<file path="config.mk">
export PLATFORM = asap7
export DESIGN_NAME = pipe_adder
export DESIGN_NICKNAME = d
export VERILOG_FILES = /design/src/rtl/pipe_adder.sv
export SDC_FILE = /design/constraint.sdc
export NUM_CORES = 1
export LEC_CHECK = 0
export ABC_AREA = 1
export BUFFER_PORTS_ARGS = -buffer_cell BUFx4_ASAP7_75t_R
export CAP_MARGIN = 5
export CORE_UTILIZATION = 57
export CORNER = BC
export DETAILED_ROUTE_END_ITERATION = 6
export GPL_ROUTABILITY_DRIVEN = 0
export HOLD_SLACK_MARGIN = 2.0
export PLACE_DENSITY_LB_ADDON = 0.05
export SETUP_SLACK_MARGIN = 10.0
export SYNTH_ARGS = -nofsm -noshare
export SYNTH_HDL_FRONTEND = slang
export SYNTH_SLANG_ARGS = --single-unit
export TNS_END_PERCENT = 1
</file>
<file path="constraint.sdc">
# times in ps, capacitances in fF
create_clock -name clk -period 290 [get_ports clk]
set_input_delay 14.5 -clock clk [delete_from_list [all_inputs] [get_ports clk]]
set_output_delay 14.5 -clock clk [all_outputs]
set_load 5 [all_outputs]
</file>
<file path="src/rtl/pipe_adder.sv">
// pipe_adder: LATENCY-stage add/subtract pipeline with valid/ready flow control,
// carry/borrow and signed overflow flags. Define PIPE_ADDER_SAT_EN for unsigned saturation.
module pipe_adder #(
    parameter int WIDTH   = 8,
    parameter int LATENCY = 2,
    parameter int CNT_W   = 16
) (
    input  logic             clk,
    input  logic             rst,
    input  logic             in_valid,
    output logic             in_ready,
    input  logic [WIDTH-1:0] a,
    input  logic [WIDTH-1:0] b,
    input  logic [1:0]       op,
    input  logic             cin,
    output logic             out_valid,
    input  logic             out_ready,
    output logic [WIDTH-1:0] sum,
    output logic             carry,
    output logic             overflow,
    output logic [CNT_W-1:0] res_cnt
);
    // Stage payload layout: {overflow, carry, sum}
    localparam int PW = WIDTH + 2;

    logic             w_advance;
    logic             w_is_sub;
    logic             w_cin_eff;
    logic [WIDTH:0]   w_rhs;
    logic [WIDTH:0]   w_raw;
    logic [WIDTH-1:0] w_sum;
    logic             w_ovf;
    logic [PW-1:0]    w_pay;

    logic             r_vld [LATENCY];
    logic [PW-1:0]    r_pay [LATENCY];
    logic [CNT_W-1:0] r_cnt;

    assign w_advance = !out_valid || out_ready;
    assign in_ready  = w_advance;

    // The full result is formed ahead of stage 0; later stages only carry it forward.
    always_comb begin
        w_is_sub  = op[0];
        w_cin_eff = op[1] & cin;
        w_rhs     = {1'b0, b} + {{WIDTH{1'b0}}, w_cin_eff};
        w_raw     = w_is_sub ? ({1'b0, a} - w_rhs) : ({1'b0, a} + w_rhs);
        if (w_is_sub)
            w_ovf = (a[WIDTH-1] != b[WIDTH-1]) && (w_raw[WIDTH-1] != a[WIDTH-1]);
        else
            w_ovf = (a[WIDTH-1] == b[WIDTH-1]) && (w_raw[WIDTH-1] != a[WIDTH-1]);
        w_sum = w_raw[WIDTH-1:0];
`ifdef PIPE_ADDER_SAT_EN
        if (w_raw[WIDTH])
            w_sum = w_is_sub ? '0 : '1;
`endif
        w_pay = {w_ovf, w_raw[WIDTH], w_sum};
    end

    // Payload only moves behind a valid beat, so bubbles never disturb held outputs.
    always_ff @(posedge clk) begin
        if (rst) begin
            for (int i = 0; i < LATENCY; i++) begin
                r_vld[i] <= 1'b0;
                r_pay[i] <= '0;
            end
        end else if (w_advance) begin
            r_vld[0] <= in_valid;
            if (in_valid)
                r_pay[0] <= w_pay;
            for (int i = 1; i < LATENCY; i++) begin
                r_vld[i] <= r_vld[i-1];
                if (r_vld[i-1])
                    r_pay[i] <= r_pay[i-1];
            end
        end
    end

    always_ff @(posedge clk) begin
        if (rst)
            r_cnt <= '0;
        else if (out_valid && out_ready)
            r_cnt <= r_cnt + 1'b1;
    end

    assign out_valid                = r_vld[LATENCY-1];
    assign {overflow, carry, sum}   = r_pay[LATENCY-1];
    assign res_cnt                  = r_cnt;

endmodule

</file>
<file path="asap7_excerpts/config.mk">
# Excerpt of asap7/config.mk
# A value set with ?= is a default, which the design's own settings replace.
export DONT_USE_CELLS          = *x1p*_ASAP7* *xp*_ASAP7*
export DONT_USE_CELLS          += SDF* ICG*
export MIN_ROUTING_LAYER       ?= M2
export MIN_CLK_ROUTING_LAYER   ?= M4
export MAX_ROUTING_LAYER       ?= M7
</file>
<file path="asap7_excerpts/tech.lef">
# Excerpt of asap7/lef/asap7_tech_1x_201209.lef
LAYER M2
  TYPE ROUTING ;
  DIRECTION HORIZONTAL ;
  WIDTH 0.018 ;
  PITCH 0.045 0.036 ;
END M2
LAYER M3
  TYPE ROUTING ;
  DIRECTION VERTICAL ;
  PITCH 0.036 ;
  WIDTH 0.018 ;
END M3
LAYER M4
  TYPE ROUTING ;
  DIRECTION HORIZONTAL ;
  PITCH 0.048 ;
  WIDTH 0.024 ;
END M4
LAYER M5
  TYPE ROUTING ;
  DIRECTION VERTICAL ;
  PITCH 0.048 ;
  WIDTH 0.024 ;
END M5
LAYER M6
  TYPE ROUTING ;
  DIRECTION HORIZONTAL ;
  PITCH 0.064 ;
  WIDTH 0.032 ;
END M6
LAYER M7
  TYPE ROUTING ;
  DIRECTION VERTICAL ;
  PITCH 0.064 ;
  WIDTH 0.032 ;
  TYPE ROUTING ;
  DIRECTION VERTICAL ;
END M7
# Excerpt of asap7/lef/asap7sc7p5t_28_R_1x_220121a.lef
SITE asap7sc7p5t
  CLASS CORE ;
  SIZE 0.054 BY 0.270 ;
END asap7sc7p5t
</file>
<file path="asap7_excerpts/setRC.tcl">
# Excerpt of asap7/setRC.tcl
# Resistance in kohm and capacitance in fF, per um of wire. Final timing uses extracted values instead.
set_layer_rc -layer M2 -resistance 4.62311E-02 -capacitance 1.84542E-01
set_layer_rc -layer M3 -resistance 3.63251E-02 -capacitance 1.53955E-01
set_layer_rc -layer M4 -resistance 2.03083E-02 -capacitance 1.89434E-01
set_layer_rc -layer M5 -resistance 1.93005E-02 -capacitance 1.71593E-01
set_layer_rc -layer M6 -resistance 1.18619E-02 -capacitance 1.76146E-01
set_layer_rc -layer M7 -resistance 1.25311E-02 -capacitance 1.47030E-01
set_wire_rc -signal -resistance 3.23151E-02 -capacitance 1.73323E-01
set_wire_rc -clock -resistance 5.13971E-02 -capacitance 1.44549E-01
</file>
<file path="asap7_excerpts/cells.lib">
/* Excerpt of the cell library that the flow read, with its values unchanged. It holds, for a
   selection of cell families, the type with the most total area after synthesis (run 1). It also
   covers part of the worst setup path after layout (run 1). Some of that path's arcs have their
   delay table, with only the index points near the path's slews and loads. Units and nominal
   conditions, the same in each file, are given once. Other cells, attributes and tables are
   omitted. */
/* asap7/lib/NLDM/asap7sc7p5t_INVBUF_RVT_FF_nldm_220122.lib.gz */
library (asap7sc7p5t_INVBUF_RVT_FF_nldm_211120) {
  delay_model : table_lookup;
  capacitive_load_unit (1,ff);
  leakage_power_unit : "1pW";
  time_unit : "1ps";
  voltage_unit : "1V";
  input_threshold_pct_fall : 50;
  input_threshold_pct_rise : 50;
  nom_temperature : 0;
  nom_voltage : 0.77;
  output_threshold_pct_fall : 50;
  output_threshold_pct_rise : 50;
  slew_lower_threshold_pct_fall : 10;
  slew_lower_threshold_pct_rise : 10;
  slew_upper_threshold_pct_fall : 90;
  slew_upper_threshold_pct_rise : 90;
  operating_conditions (PVT_0P77V_0C) {
    process : 1;
    temperature : 0;
    voltage : 0.77;
  }
  cell (INVx1_ASAP7_75t_R) {
    area : 0.04374;
    leakage_power () {
      value : 32.6162;
    }
    pin (Y) {
      direction : output;
      function : "!A";
      max_capacitance : 46.08;
    }
    pin (A) {
      direction : input;
      capacitance : 0.683716;
    }
  }
}
/* asap7/lib/NLDM/asap7sc7p5t_SIMPLE_RVT_FF_nldm_211120.lib.gz */
library (asap7sc7p5t_SIMPLE_RVT_FF_nldm_250407) {
  lu_table_template (delay_template_7x7) {
    variable_1 : input_net_transition;
    variable_2 : total_output_net_capacitance;
  }
  cell (AND2x2_ASAP7_75t_R) {
    area : 0.08748;
    pin (Y) {
      direction : output;
      function : "(A * B)";
      max_capacitance : 92.16;
      timing () {
        related_pin : "A";
        timing_sense : positive_unate;
        timing_type : combinational;
        cell_rise (delay_template_7x7) {
          index_1 ("10, 20, 40");
          index_2 ("1.44, 2.88");
          values ( \
            "15.6383, 18.1461", \
            "17.3846, 19.9057", \
            "19.8962, 22.4671" \
          );
        }
      }
    }
    pin (A) {
      direction : input;
      capacitance : 0.565527;
    }
    pin (B) {
      direction : input;
      capacitance : 0.577011;
    }
  }
  cell (NAND2x1_ASAP7_75t_R) {
    area : 0.08748;
    cell_leakage_power : 73.0228;
    leakage_power () {
      value : 73.0228;
    }
    pin (Y) {
      direction : output;
      function : "(!A) + (!B)";
      max_capacitance : 46.08;
      timing () {
        related_pin : "B";
        timing_sense : negative_unate;
        timing_type : combinational;
        cell_fall (delay_template_7x7) {
          index_1 ("10, 20, 40");
          index_2 ("0.72, 1.44, 2.88, 5.76");
          values ( \
            "6.2146, 8.04685, 11.0664, 16.9149", \
            "7.52647, 9.95867, 13.8238, 19.9753", \
            "9.01385, 12.2779, 17.3905, 25.3686" \
          );
        }
      }
    }
    pin (A) {
      direction : input;
      capacitance : 1.07898;
    }
    pin (B) {
      direction : input;
      capacitance : 1.08055;
    }
  }
  cell (NOR2x1_ASAP7_75t_R) {
    area : 0.08748;
    cell_leakage_power : 45.8729;
    leakage_power () {
      value : 45.8729;
    }
    pin (Y) {
      direction : output;
      function : "(!A * !B)";
      max_capacitance : 46.08;
      timing () {
        related_pin : "A";
        timing_sense : negative_unate;
        timing_type : combinational;
        cell_rise (delay_template_7x7) {
          index_1 ("10, 20");
          index_2 ("0.72, 1.44");
          values ( \
            "8.09743, 10.0696", \
            "9.68593, 12.0373" \
          );
        }
      }
      timing () {
        related_pin : "B";
        timing_sense : negative_unate;
        timing_type : combinational;
        cell_fall (delay_template_7x7) {
          index_1 ("10, 20, 40");
          index_2 ("0.72, 1.44");
          values ( \
            "7.09374, 9.07232", \
            "8.81029, 11.4265", \
            "11.1162, 14.5169" \
          );
        }
      }
    }
    pin (A) {
      direction : input;
      capacitance : 1.08944;
    }
    pin (B) {
      direction : input;
      capacitance : 1.10419;
    }
  }
  cell (XOR2x2_ASAP7_75t_R) {
    area : 0.16038;
    cell_leakage_power : 157.72;
    leakage_power () {
      value : 157.72;
    }
    pin (Y) {
      direction : output;
      function : "(A * !B) + (!A * B)";
      max_capacitance : 92.16;
    }
    pin (A) {
      direction : input;
      capacitance : 0.995826;
    }
    pin (B) {
      direction : input;
      capacitance : 1.08174;
    }
  }
}
/* asap7/lib/NLDM/asap7sc7p5t_SEQ_RVT_FF_nldm_220123.lib */
library (asap7sc7p5t_SEQ_RVT_FF_nldm_220123) {
  lu_table_template (delay_template_7x7) {
    variable_1 : input_net_transition;
    variable_2 : total_output_net_capacitance;
  }
  cell (DFFHQNx1_ASAP7_75t_R) {
    area : 0.2916;
    leakage_power () {
      value : 150.698;
    }
    pin (QN) {
      direction : output;
      function : "IQN";
      max_capacitance : 46.08;
      timing () {
        related_pin : "CLK";
        timing_sense : non_unate;
        timing_type : rising_edge;
        cell_fall (delay_template_7x7) {
          index_1 ("20, 40, 80");
          index_2 ("2.88, 5.76");
          values ( \
            "45.8049, 54.6668", \
            "49.7248, 58.5865", \
            "54.8955, 63.7651" \
          );
        }
      }
    }
    pin (CLK) {
      direction : input;
      capacitance : 0.52201;
    }
    pin (D) {
      direction : input;
      capacitance : 0.62135;
    }
    ff (IQN,IQNN) {
      clocked_on : "CLK";
      next_state : "!D";
    }
  }
}
</file>
Word level (Yosys, flattened, before mapping) --
Memory sizes are Yosys's and may differ from the RTL's. Index checks and enable logic that the tools add are counted.
Storage, ports and cells: bits in registers 16, RAM bits 22, input bits 23, output and inout bits 28, logic and storage cells 39, memories kept 2
Cells by class: $add $sub $neg 4, equality and inequality tests 3, mux-type cells 19, bitwise logic cells 5, reduce and logical (&&, ||, !) cells 5
Memory list:
- r_pay | words 2, width 10, read ports 2, clocked after Yosys merged registers in 0, write ports 2, RTL line 36 | logic [PW-1:0] r_pay [LATENCY];
- r_vld | words 2, width 1, read ports 2, clocked after Yosys merged registers in 0, write ports 2, RTL line 35 | logic r_vld [LATENCY];
Operators by type and width (number):
- $mux W10 | 2
- $add A16 B1 Y16 const B | 1
- $mux W1 | 16
- $add A8 B1 Y9 | 1
- $add A8 B9 Y9 | 1
- $mux W9 | 1
- $sub A8 B9 Y9 | 1
- $or A1 B1 Y1 | 4
- $logic_and A1 B1 Y1 | 3
- $ne A1 B1 Y1 | 2
- $and A1 B1 Y1 | 1
- $eq A1 B1 Y1 | 1
- $logic_not A1 Y1 | 1
- $logic_or A1 B1 Y1 | 1

Longest topological paths before layout --
Gate-level depths: netlist (run 1).
depth in word-level cells 8, depth in mapped cells 15, mapped depth without buffers 15

Least setup slack after synthesis (run 1) --
No wires, ideal clock.
path type input to register, start point in op[1], end point mem r_pay[0][8] (netlist bit), setup time 14.3 ps, data arrival time 249.3 ps, data required time 275.7 ps, slack 26.4 ps, stages 13, buffers on the path 0, cells stage by stage NAND2x2 > XOR2x2 > NAND2x1 > OAI21x1 > OA21x2 > FAx1 > FAx1 > FAx1 > NAND3x1 > AOI21x1 > NAND2x2 > AOI211x1 > OAI21x1
RTL lines:
- start: declaration | RTL line 14 | input logic [1:0] op,
- end: declaration | RTL line 36

Cells and area after synthesis (run 1), for the excerpt's cell types --
Cells by type:
- DFFHQNx1 | number 38, area 11.081 um^2
- INVx1 | number 61, area 2.668 um^2
- NOR2x1 | number 30, area 2.624 um^2
- XOR2x2 | number 13, area 2.085 um^2
- NAND2x1 | number 23, area 2.012 um^2
- AND2x2 | number 9, area 0.787 um^2
- other types (26) | number 135, area 15.805 um^2
- all cells | number 309, area 37.062 um^2

Worst setup path after layout (run 1), arc by arc --
Extracted parasitics: loads include the wires, and delays are computed at the effective capacitance, not at the whole load.
Start of the path: path type register to register, launch clock arrival 39.1 ps
Arcs:
- DFFHQNx1 | pins CLK -> QN, edges rise -> fall, wire delay to the input 0.0 ps, slew at the input 28.6 ps, output load 3.64 fF, arc delay 49.7 ps
- NOR2x2 | pins A -> Y, edges fall -> rise, wire delay to the input 0.2 ps, slew at the input 29.1 ps, output load 5.59 fF, arc delay 17.1 ps
- NAND2x2 | pins B -> Y, edges rise -> fall, wire delay to the input 1.0 ps, slew at the input 23.5 ps, output load 3.18 fF, arc delay 10.8 ps
- NOR2x1 | pins B -> Y, edges fall -> rise, wire delay to the input 0.4 ps, slew at the input 14.4 ps, output load 2.20 fF, arc delay 12.6 ps
- AND3x2 | pins A -> Y, edges rise -> rise, wire delay to the input 0.2 ps, slew at the input 18.8 ps, output load 3.35 fF, arc delay 27.1 ps
- AND3x2 | pins A -> Y, edges rise -> rise, wire delay to the input 0.3 ps, slew at the input 16.4 ps, output load 2.36 fF, arc delay 24.6 ps
- NAND2x1 | pins B -> Y, edges rise -> fall, wire delay to the input 0.2 ps, slew at the input 13.4 ps, output load 3.20 fF, arc delay 12.5 ps
- NOR2x1 | pins B -> Y, edges fall -> rise, wire delay to the input 0.4 ps, slew at the input 19.3 ps, output load 2.09 fF, arc delay 13.7 ps
- AND3x2 | pins A -> Y, edges rise -> rise, wire delay to the input 0.1 ps, slew at the input 18.3 ps, output load 3.34 fF, arc delay 27.0 ps
- AND2x2 | pins A -> Y, edges rise -> rise, wire delay to the input 0.4 ps, slew at the input 16.4 ps, output load 2.42 fF, arc delay 18.4 ps
- NAND2x1 | pins B -> Y, edges rise -> fall, wire delay to the input 0.2 ps, slew at the input 11.8 ps, output load 2.73 fF, arc delay 11.2 ps
- NOR2x1 | pins B -> Y, edges fall -> rise, wire delay to the input 0.2 ps, slew at the input 16.0 ps, output load 2.96 fF, arc delay 15.2 ps
- NOR2x1 | pins B -> Y, edges rise -> fall, wire delay to the input 0.3 ps, slew at the input 22.8 ps, output load 1.18 fF, arc delay 10.8 ps
- NOR2x1 | pins A -> Y, edges fall -> rise, wire delay to the input 0.1 ps, slew at the input 15.6 ps, output load 0.66 fF, arc delay 8.8 ps
At the end point: data arrival time 302.6 ps, data required time 323.4 ps, slack 20.8 ps

==> summary.txt, run 1 <==
Status
  • Outcome: completed

CTS
  • H-tree depth: 2
  • Later-pin clock latency in the skew report: 40 ps
  • TritonCTS clock tree: built
  • Clk buf depth: 2
  • Post-CTS Resized: 0
  • CTS clk-pin slew, worst paths: 29 ps
  • TritonCTS buffer count: 5
  • TritonCTS Sinks: 38
  • Root Buffer: BUFx2

Route
  • Antenna Nets Post-Route: 0
  • Initial DRC count: 57
  • Final WL: 555 um
  • DRC Markers: 0
  • WL/cell: 1.321 um
  • Vias: 2505
  • Drt via density: 5.964
  • First-pass DRT Iterations: 2

STA
  • Max Slew Vio Count: 0
  • Final period util: 92.84%
  • Maximum clock frequency: 3714 MHz
  • RSZ-0062 raised after global routing: no
  • Setup violators final: 0
  • Setup tns final: 0 ps
  • Slew Limit Headroom: 78.64%
  • Final hold violation count: 0
  • Slew @ Worst Pin: 68.35 ps
  • Final setup margin: 20.77 ps
  • Minimum clock period: 269.2 ps
  • Fin Hold WS: 3.677 ps
  • Skew final: 4.339 ps

Global route
  • Vias in the first global route: 2335
  • Total grt overflow: 0
  • Global-route wire length before repair: 950 um
  • Largest net degree at the start of global routing: 17
  • Total Routing Usage GR: 6.997%

Yosys
  • Async SR Flop Fraction: 0%
  • Yosys top cell area share: 29.90%
  • Yosys warning count: 1
  • Synth top area cells: DFFHQNx1, INVx1, NOR2x1
  • Post-synthesis average cell area: 0.1199 um2
  • Synth Cell Area: 37.06 um2
  • #FFs+latches synth: 38
  • Most used DFF post-synth: DFFHQNx1
  • Most common cell in the netlist: INVx1
  • Post-synth top area cell: DFFHQNx1
  • Cells after Synth: 309
  • Top cells by count, synth: INVx1, DFFHQNx1, NOR2x1, NAND2x1
  • Synthesized Nets: 335
  • Seq/Total Area, Yosys: 29.90%
  • Count of cell types in the netlist: 32

Setup path
  • Crit Path Class: register to register
  • R2R Setup Slk: 21 ps
  • Cell family with most CP delay: simple AND/OR/NAND/NOR gates
  • CP Capture Type: register
  • Crit Path Max Fanout: 4
  • CP arrival: 303 ps
  • Critical-path top delay cell: DFFHQNx1
  • CP startpoint kind: register
  • Most Frequent Cell on Critical Path: NOR2x1
  • CP Buf/Inv Count: 0
  • Crit path cell chain: NOR2x2 > NAND2x2 > NOR2x1 > AND3x2 > AND3x2 > NAND2x1 > NOR2x1 > AND3x2 > AND2x2 > NAND2x1 > NOR2x1 > NOR2x1 > NOR2x1
  • Crit-path max cell delay: 50 ps
  • Crit path required time: 323 ps

Die
  • Die Height: 10.06 um
  • Die ar.: 101.3 um2
  • Row cnt: 29
  • Initial Util: 59.23%
  • Die X-Extent: 10.06 um
  • Core area: 62.58 um2
  • Top Ports: 51

Place
  • Placed cell areas: 43.26 um2
  • Placed Cells: 409
  • Post-place setup slack: 1.988 ps
  • Dpl hpwl: 482.1 um
  • PortBufs: 50

Layout
  • Final instance area: 44.12 um2
  • Final core utilization: 70.50%
  • Share of post-route cells with drive strength above 1: 33.98%
  • Final nets: 387
  • P&R area growth vs syn: 19.04%
  • Finished Layout Cells: 420
  • Ant diodes: 0

Power
  • PD cells: 10490 nW/um2
  • Maximum vdd drop: 2.835 mV
  • Final Total Pwr: 462.7 uW
  • Lkg Pwr: 28.29 nW

Job
  • Total of max-cap violations: 0

Worst hold path
  • Worst hold path type: input pin to register
[where the power goes]
part	switching, mW	internal, mW
clock network	0.0685	0.0355
logic	0.0799	0.0626
registers	0.00332	0.213
[layout make-up]
type,count,area [um2]
Clock buffer,6,0.4811
Multi-Input combinational cell,191,21.88
Tap cell,58,1.691
Clock inverter,2,0.1458
Fill cell,348,18.46
Timing Repair Buffer,58,5.774
Sequential cell,38,11.08
Inverter,67,3.062
[logic make-up after synthesis]
family / share of synthesized area [%]
AOI/OAI and AO/OA: 21.13
and+or+nand+nor: 28.99
DFF: 29.90
buffers and inverters: 11.05
adders and majority gates: 2.360
xor gates and xnor gates: 6.570
[final timing paths]
kind,cells after the start,startpoint,end
setup reg to reg,13,r_vld[0][1],res_cnt[14]
setup / recovery,13,r_vld[0][1],res_cnt[14]
hold / removal,3,rst,res_cnt[14]
hold reg to reg,2,r_pay[0][17],r_pay[0][17]
[metal layers]
| metal | vias to the layer above | track usage [%] | routed length [um] |
|---|---|---|---|
| M1 | 1080 | - | - |
| M2 | 1307 | 16.71 | 233 |
| M3 | 93 | 12.63 | 253 |
| M4 | 25 | 2.595 | 49 |
| M5 | 0 | 2.325 | 18 |
| M6 | 0 | 0 | 0 |
| M7 | - | 0 | 0 |
[what timing repair did]
| action | in CTS | in global routing |
|---|---|---|
| hold buffers | 1 | 1 |
| setup endpoints to repair | 0 | 1 |
| setup buffers | 0 | 1 |
| hold endpoints to repair | 5 | 1 |
[registers in the layout, summed over array words and instances (netlist names)]
register,count
r_vld,2
r_pay,20
res_cnt,16
[worst register-to-register path, delay by kind of cell, from the launching register on]
kind | cells | stage delay [ps]
AND/OR/NAND/NOR | 13 | 214
flip-flops | 1 | 50
[layout by cell type (no fill, tap or decap), types with 13 or more instances in the layout]
| master | instances |
|---|---|
| OAI21x1 | 16 |
| BUFx4 | 50 |
| NOR2x1 | 30 |
| AOI21x1 | 14 |
| AO32x1 | 16 |
| NAND2x1 | 23 |
| INVx1 | 61 |
| XOR2x2 | 13 |
| DFFHQNx1 | 38 |
Power figures use the tool's default switching activity.
==> run 2: changes to the inputs <==
--- a/config.mk
+++ b/config.mk
@@ -6,11 +6,11 @@
 export NUM_CORES = 1
 export LEC_CHECK = 0
 export ABC_AREA = 1
-export BUFFER_PORTS_ARGS = -buffer_cell BUFx4_ASAP7_75t_R
 export CAP_MARGIN = 5
-export CORE_UTILIZATION = 57
+export CORE_UTILIZATION = 63
 export CORNER = BC
 export DETAILED_ROUTE_END_ITERATION = 6
+export DONT_BUFFER_PORTS = 1
 export GPL_ROUTABILITY_DRIVEN = 0
 export HOLD_SLACK_MARGIN = 2.0
 export PLACE_DENSITY_LB_ADDON = 0.05
==> summary.txt, run 2 (synthesis results as in run 1) <==
Status
  • Outcome: completed (unchanged)

Die
  • Die ar.: 93.51 um2 (was 101.3 um2)
  • Initial Util: 64.39% (was 59.23%)
  • Die X-Extent: 9.670 um (was 10.06 um)
  • Die Height: 9.670 um (was 10.06 um)
  • Top Ports: 51 (unchanged)
  • Row cnt: 28 (was 29)
  • Core area: 57.56 um2 (was 62.58 um2)

Setup path
  • Reg2Reg Depth: 13 (unchanged)
  • R2R Setup Slk: 21 ps (about the same)
  • Critical path origin: res_cnt[1] (was r_vld[0][1])
  • Crit Path Class: register to register (unchanged)
  • Crit-path max cell delay: 47 ps (was 50 ps)
  • Crit path to: res_cnt[14] (unchanged)
  • Crit path required time: 321 ps (was 323 ps)
  • Worst reg2reg path endpoint: res_cnt[14] (unchanged)
  • Critical path depth: 13 (unchanged)
  • Critical-path top delay cell: DFFHQNx1 (unchanged)
  • CP arrival: 301 ps (was 303 ps)
  • Crit path cell chain: NOR2x1 > NAND2x2 > NOR2x1 > AND3x2 > AND3x2 > NAND2x1 > NOR2x1 > AND3x2 > AND2x2 > NAND2x1 > NOR2x1 > NOR2x1 > NOR2x1 (was NOR2x2 > NAND2x2 > NOR2x1 > AND3x2 > AND3x2 > NAND2x1 > NOR2x1 > AND3x2 > AND2x2 > NAND2x1 > NOR2x1 > NOR2x1 > NOR2x1)
  • Cell family with most CP delay: simple AND/OR/NAND/NOR gates (unchanged)
  • Crit Path Max Fanout: 4 (unchanged)
  • CP Capture Type: register (unchanged)
  • CP startpoint kind: register (unchanged)
  • Reg-to-reg startpoint: res_cnt[1] (was r_vld[0][1])
  • CP Buf/Inv Count: 0 (unchanged)
  • Most Frequent Cell on Critical Path: NOR2x1 (unchanged)

STA
  • Slew Limit Headroom: 79.38% (was 78.64%)
  • RSZ-0062 raised after global routing: no (unchanged)
  • Setup tns final: 0 ps (unchanged)
  • Minimum clock period: 269.4 ps (was 269.2 ps)
  • Slew @ Worst Pin: 65.98 ps (was 68.35 ps)
  • Final hold violation count: 0 (unchanged)
  • Maximum clock frequency: 3712 MHz (was 3714 MHz)
  • Setup violators final: 0 (unchanged)
  • Skew final: 3.645 ps (was 4.339 ps)
  • Max Slew Vio Count: 0 (unchanged)
  • Final period util: 92.89% (was 92.84%)

CTS
  • Clk buf depth: 2 (unchanged)
  • TritonCTS clock tree: built (unchanged)
  • CTS clk-pin slew, worst paths: 26 ps (was 29 ps)
  • Root Buffer: BUFx2 (unchanged)
  • Later-pin clock latency in the skew report: 38 ps (was 40 ps)
  • TritonCTS buffer count: 5 (unchanged)
  • H-tree depth: 2 (unchanged)
  • TritonCTS Sinks: 38 (unchanged)

Layout
  • Final nets: 347 (was 387)
  • Commonest non-fill, non-tap cell in the layout: INVx1 (unchanged)
  • Biggest register: r_pay (unchanged)
  • Max FFs per register: 20 (unchanged)
  • P&R area growth vs syn: 6.846% (was 19.04%)
  • Share of post-route cells with drive strength above 1: 25.78% (was 33.98%)
  • Fillers: 332 (was 348)
  • Commonest non-fill, non-tap cells in the layout: INVx1, DFFHQNx1, NOR2x1 (was INVx1, BUFx4, DFFHQNx1)
  • Area of the multi-input gates: 21.88 um2 (unchanged)
  • Register area: 11.08 um2 (unchanged)
  • Ant diodes: 0 (unchanged)

Power
  • Flop pwr share: 49.1% (was 46.7%)
  • Maximum vdd drop: 2.336 mV (was 2.835 mV)
  • Clock power frac: 22.4% (was 22.5%)
  • Final Total Pwr: 440.2 uW (was 462.7 uW)
  • Combinational fraction of design power: 28.6% (was 30.8%)
  • Lkg Pwr: 23.97 nW (was 28.29 nW)
  • Switching share of power: 32.24% (was 32.79%)
  • P_sw: 141.9 uW (was 151.7 uW)
  • Internal power: 298.3 uW (was 310.9 uW)
  • PD cells: 11120 nW/um2 (was 10490 nW/um2)

Worst hold path
  • Worst hold path type: input pin to register (unchanged)
  • Hold Path Depth: 4 (was 3)

Route
  • Antenna Nets Post-Route: 0 (unchanged)
  • WL/cell: 1.439 um (was 1.321 um)
  • Drt via density: 6.225 (was 5.964)
  • DRC Markers: 0 (unchanged)
  • First-pass DRT Iterations: 3 (was 2)
  • Vias: 2353 (was 2505)
  • Final WL: 544 um (was 555 um)
  • Initial DRC count: 25 (was 57)

Place
  • PortBufs: 0 (was 50)
  • Dpl hpwl: 443.6 um (was 482.1 um)

Global route
  • Total grt overflow: 0 (unchanged)
  • Total Routing Usage GR: 7.872% (was 6.997%)
  • Largest net degree at the start of global routing: 17 (unchanged)
  • Vias in the first global route: 2203 (was 2335)
  • Global-route wire length before repair: 938 um (was 950 um)

Job
  • Total of max-cap violations: 0 (unchanged)
-- run 2: cell count changes in the layout (fill, tap and decap cells not counted), sizes merged --
cell	delta
BUF	-39
INV	-1
-- run 2: final cells by class --
type / instances / share of cell area [%]
clock buffer: 7 / 1.289
tap: 56 / 4.124
clock inverter: 1 / 0.1841
inverter: 67 / 7.732
multi-input combinational: 191 / 55.27
sequential: 38 / 27.98
timing repair buffer: 18 / 3.424
-- run 2: how the worst min path moves through the flow --
stage	start	endpoint
floorplan	in_valid	r_vld[0][0]
global placement	in_valid	r_vld[0][0]
detailed placement	in_valid	r_vld[0][0]
CTS	a[7]	r_pay[0][8]
global route	a[7]	r_pay[0][8]
finish	a[7]	r_pay[0][8]
-- run 2: metal layers --
layer	wire length (um)	global-route usage, %	up-vias
M1	-	-	1000
M6	0	0	0
M4	71	3.991	27
M5	20	2.176	0
M3	242	14.41	108
M2	209	17.99	1218
M7	0	0	-
-- run 2: worst min-delay path, stage by stage --
cell and delay [ps]:
BUFx2 13, NOR2x1 11, AOI211x1 10, OAI21x1 7
-- run 2: timing repair --
action | in CTS | in global routing
endpoints found under the hold margin | 28 | 0
gates resized for setup | 0 | 0
setup endpoints to repair | 0 | 1
hold buffers | 15 | 0
setup buffers | 0 | 1
-- run 2: power by group through the flow --
stage          sequential (mW)  combinational (mW)  clock [mW]
4_1_cts                  0.216               0.126       0.100
3_5_place_dp             0.224               0.117           0
3_3_place_gp             0.224               0.116           0
2_1_floorplan            0.224               0.115           0
5_1_grt                  0.216               0.132       0.106
6_report                 0.216               0.126      0.0984
-- run 2: through the flow --
| step | hold WS (ps) | cells | utilization [%] | setup WS (ps) | instance area [um2] |
|---|---|---|---|---|---|
| floorplan | 18.08 | 309 | - | 26.41 | 37.06 |
| global placement | 18.68 | 354 | 65.73 | 19.84 | 37.84 |
| detailed placement | 19.05 | 354 | 65.73 | 17.75 | 37.84 |
| CTS | 2.462 | 377 | 68.64 | 18.91 | 39.51 |
| global route | 2.078 | 378 | 68.79 | 10.58 | 39.60 |
| finish | 2.842 | 378 | 68.79 | 20.63 | 39.60 |
==> run 3: changes to the inputs <==
--- a/config.mk
+++ b/config.mk
@@ -7,8 +7,10 @@
 export LEC_CHECK = 0
 export ABC_AREA = 1
 export CAP_MARGIN = 5
-export CORE_UTILIZATION = 63
+export CORE_MARGIN = 1
+export CORE_UTILIZATION = 65
 export CORNER = BC
+export CTS_BUF_LIST = BUFx8_ASAP7_75t_R
 export DETAILED_ROUTE_END_ITERATION = 6
 export DONT_BUFFER_PORTS = 1
 export GPL_ROUTABILITY_DRIVEN = 0
==> summary.txt, run 3 (synthesis results as in run 1) <==
Status
  • Outcome: completed (unchanged)

STA
  • Setup violators final: 0 (unchanged)
  • Slew @ Worst Pin: 67.68 ps (was 65.98 ps)
  • Max Slew Vio Count: 0 (unchanged)
  • Final setup margin: 21.16 ps (was 20.63 ps)
  • Maximum clock frequency: 3720 MHz (was 3712 MHz)
  • Setup tns final: 0 ps (unchanged)
  • Slew Limit Headroom: 78.85% (was 79.38%)
  • Skew final: 1.751 ps (was 3.645 ps)
  • RSZ-0062 raised after global routing: no (unchanged)
  • Final period util: 92.71% (was 92.89%)
  • Minimum clock period: 268.8 ps (was 269.4 ps)
  • Final hold violation count: 0 (unchanged)

Global route
  • Global-route wire length before repair: 950 um (was 938 um)
  • Total Routing Usage GR: 8.063% (was 7.872%)
  • Vias in the first global route: 2305 (was 2203)
  • Total grt overflow: 0 (unchanged)
  • Largest net degree at the start of global routing: 17 (unchanged)

CTS
  • H-tree depth: 2 (unchanged)
  • Post-CTS Resized: 0 (unchanged)
  • CTS clk-pin slew, worst paths: 11 ps (was 26 ps)
  • Root Buffer: BUFx8 (was BUFx2)
  • TritonCTS Sinks: 38 (unchanged)
  • Later-pin clock latency in the skew report: 37 ps (was 38 ps)
  • TritonCTS clock tree: built (unchanged)
  • Clk buf depth: 2 (unchanged)
  • TritonCTS buffer count: 5 (unchanged)

Route
  • WL M3: 244 um (was 242 um)
  • Wl on M2: 210 um (was 209 um)
  • Vias: 2364 (was 2353)
  • Drt via density: 6.372 (was 6.225)
  • WL/cell: 1.485 um (was 1.439 um)
  • Routed M4 length: 72 um (was 71 um)
  • Antenna Nets Post-Route: 0 (unchanged)
  • First-pass DRT Iterations: 2 (was 3)
  • Final WL: 551 um (was 544 um)
  • Initial DRC count: 31 (was 25)
  • DRC Markers: 0 (unchanged)

Power
  • Internal power: 359.8 uW (was 298.3 uW)
  • Lkg Pwr: 24.26 nW (was 23.97 nW)
  • Combinational fraction of design power: 24.4% (was 28.6%)
  • Maximum vdd drop: 3.559 mV (was 2.336 mV)
  • P_sw: 142.9 uW (was 141.9 uW)
  • PD cells: 12650 nW/um2 (was 11120 nW/um2)
  • Clock power frac: 32.2% (was 22.4%)
  • Switching share of power: 28.43% (was 32.24%)
  • Flop pwr share: 43.4% (was 49.1%)

Die
  • Core area: 54.72 um2 (was 57.56 um2)
  • Initial Util: 67.73% (was 64.39%)
  • Die Height: 9.551 um (was 9.670 um)
  • Die X-Extent: 9.551 um (was 9.670 um)
  • Die ar.: 91.22 um2 (was 93.51 um2)
  • Row cnt: 27 (was 28)
  • Top Ports: 51 (unchanged)

Layout
  • Commonest non-fill, non-tap cell in the layout: INVx1 (unchanged)
  • Biggest register: r_pay (unchanged)
  • Max FFs per register: 20 (unchanged)
  • Share of post-route cells with drive strength above 1: 24.29% (was 25.78%)
  • Ant diodes: 0 (unchanged)
  • Commonest non-fill, non-tap cells in the layout: INVx1, DFFHQNx1, NOR2x1 (unchanged)
  • P&R area growth vs syn: 7.200% (was 6.846%)
  • Fillers: 302 (was 332)
  • Final instance area: 39.73 um2 (was 39.60 um2)
  • Final nets: 342 (was 347)

Place
  • Dpl hpwl: 455.2 um (was 443.6 um)
  • Placed cell areas: 37.78 um2 (was 37.84 um2)
  • PortBufs: 0 (unchanged)
  • Post-place setup slack: 16.38 ps (was 17.75 ps)

Setup path
  • CP Capture Type: register (unchanged)
  • Crit Path Class: register to register (unchanged)
  • CP startpoint kind: register (unchanged)
  • CP arrival: 297 ps (was 301 ps)
  • Crit path required time: 318 ps (was 321 ps)
  • Crit Path Max Fanout: 4 (unchanged)

Worst hold path
  • Worst hold path type: input pin to register (unchanged)

Job
  • Total of max-cap violations: 0 (unchanged)
run 3: worst paths after layout:
path                     from          end  slack, ps  cells past startpoint
setup / recovery  r_vld[0][1]  res_cnt[14]         21                     13
hold / removal           a[7]  r_pay[0][7]          2                      4
setup reg to reg  r_vld[0][1]  res_cnt[14]         21                     13
hold reg to reg   r_pay[0][3]  r_pay[0][3]         44                      2
run 3: timing repair:
item                      4_1_cts  5_1_grt
hold buffers                   11        0
hold endpoints to repair       20        0
setup buffers                   0        0
run 3: layout make-up:
type                       count  area [um2]  share of cell area [%]
clock buffer                   6       1.050                   2.642
clock inverter                 2      0.1021                  0.2569
inverter                      67       3.062                   7.706
multi-input combinational    191       21.88                   55.08
sequential                    38       11.08                   27.89
tap                           54       1.575                   3.963
timing repair buffer          13      0.9769                   2.459
run 3: per-stage QoR:
stage          hold slack, ps  utilization (%)  total power [mW]  cells
2_1_floorplan           18.08                -            0.3395    309
3_3_place_gp            18.68            69.04            0.3404    352
3_5_place_dp            18.85            69.04            0.3418    352
4_1_cts                 2.248            72.61            0.5050    371
5_1_grt                 2.932            72.61            0.5184    371
6_report                1.957            72.61            0.5027    371
run 3: worst max-delay path, stage by stage, from the launching register on:
cell and delay, ps:
DFFHQNx1 47, NOR2x2 18, NAND2x2 11, NOR2x1 12
AND3x2 27, AND3x2 25, NAND2x1 13, NOR2x1 14
AND3x2 27, AND2x2 18, NAND2x1 11, NOR2x1 16
NOR2x1 11, NOR2x1 10
run 3: metal layers:
| layer | global-route usage, % | part of all wire (%) | vias to the layer above |
|---|---|---|---|
| M1 | - | - | 989 |
| M3 | 15.21 | 44 | 111 |
| M4 | 4.593 | 13 | 31 |
| M6 | 0 | 0 | 0 |
| M5 | 2.591 | 4.2 | 0 |
| M2 | 17.14 | 38 | 1233 |
| M7 | 0 | 0 | - |
run 3: power groups by stage:
stage | Clock, mW | Combinational [mW] | Sequential (mW)
floorplan | 0 | 0.115 | 0.224
global placement | 0 | 0.116 | 0.224
detailed placement | 0 | 0.117 | 0.224
CTS | 0.163 | 0.123 | 0.218
global route | 0.171 | 0.129 | 0.218
finish | 0.162 | 0.123 | 0.218
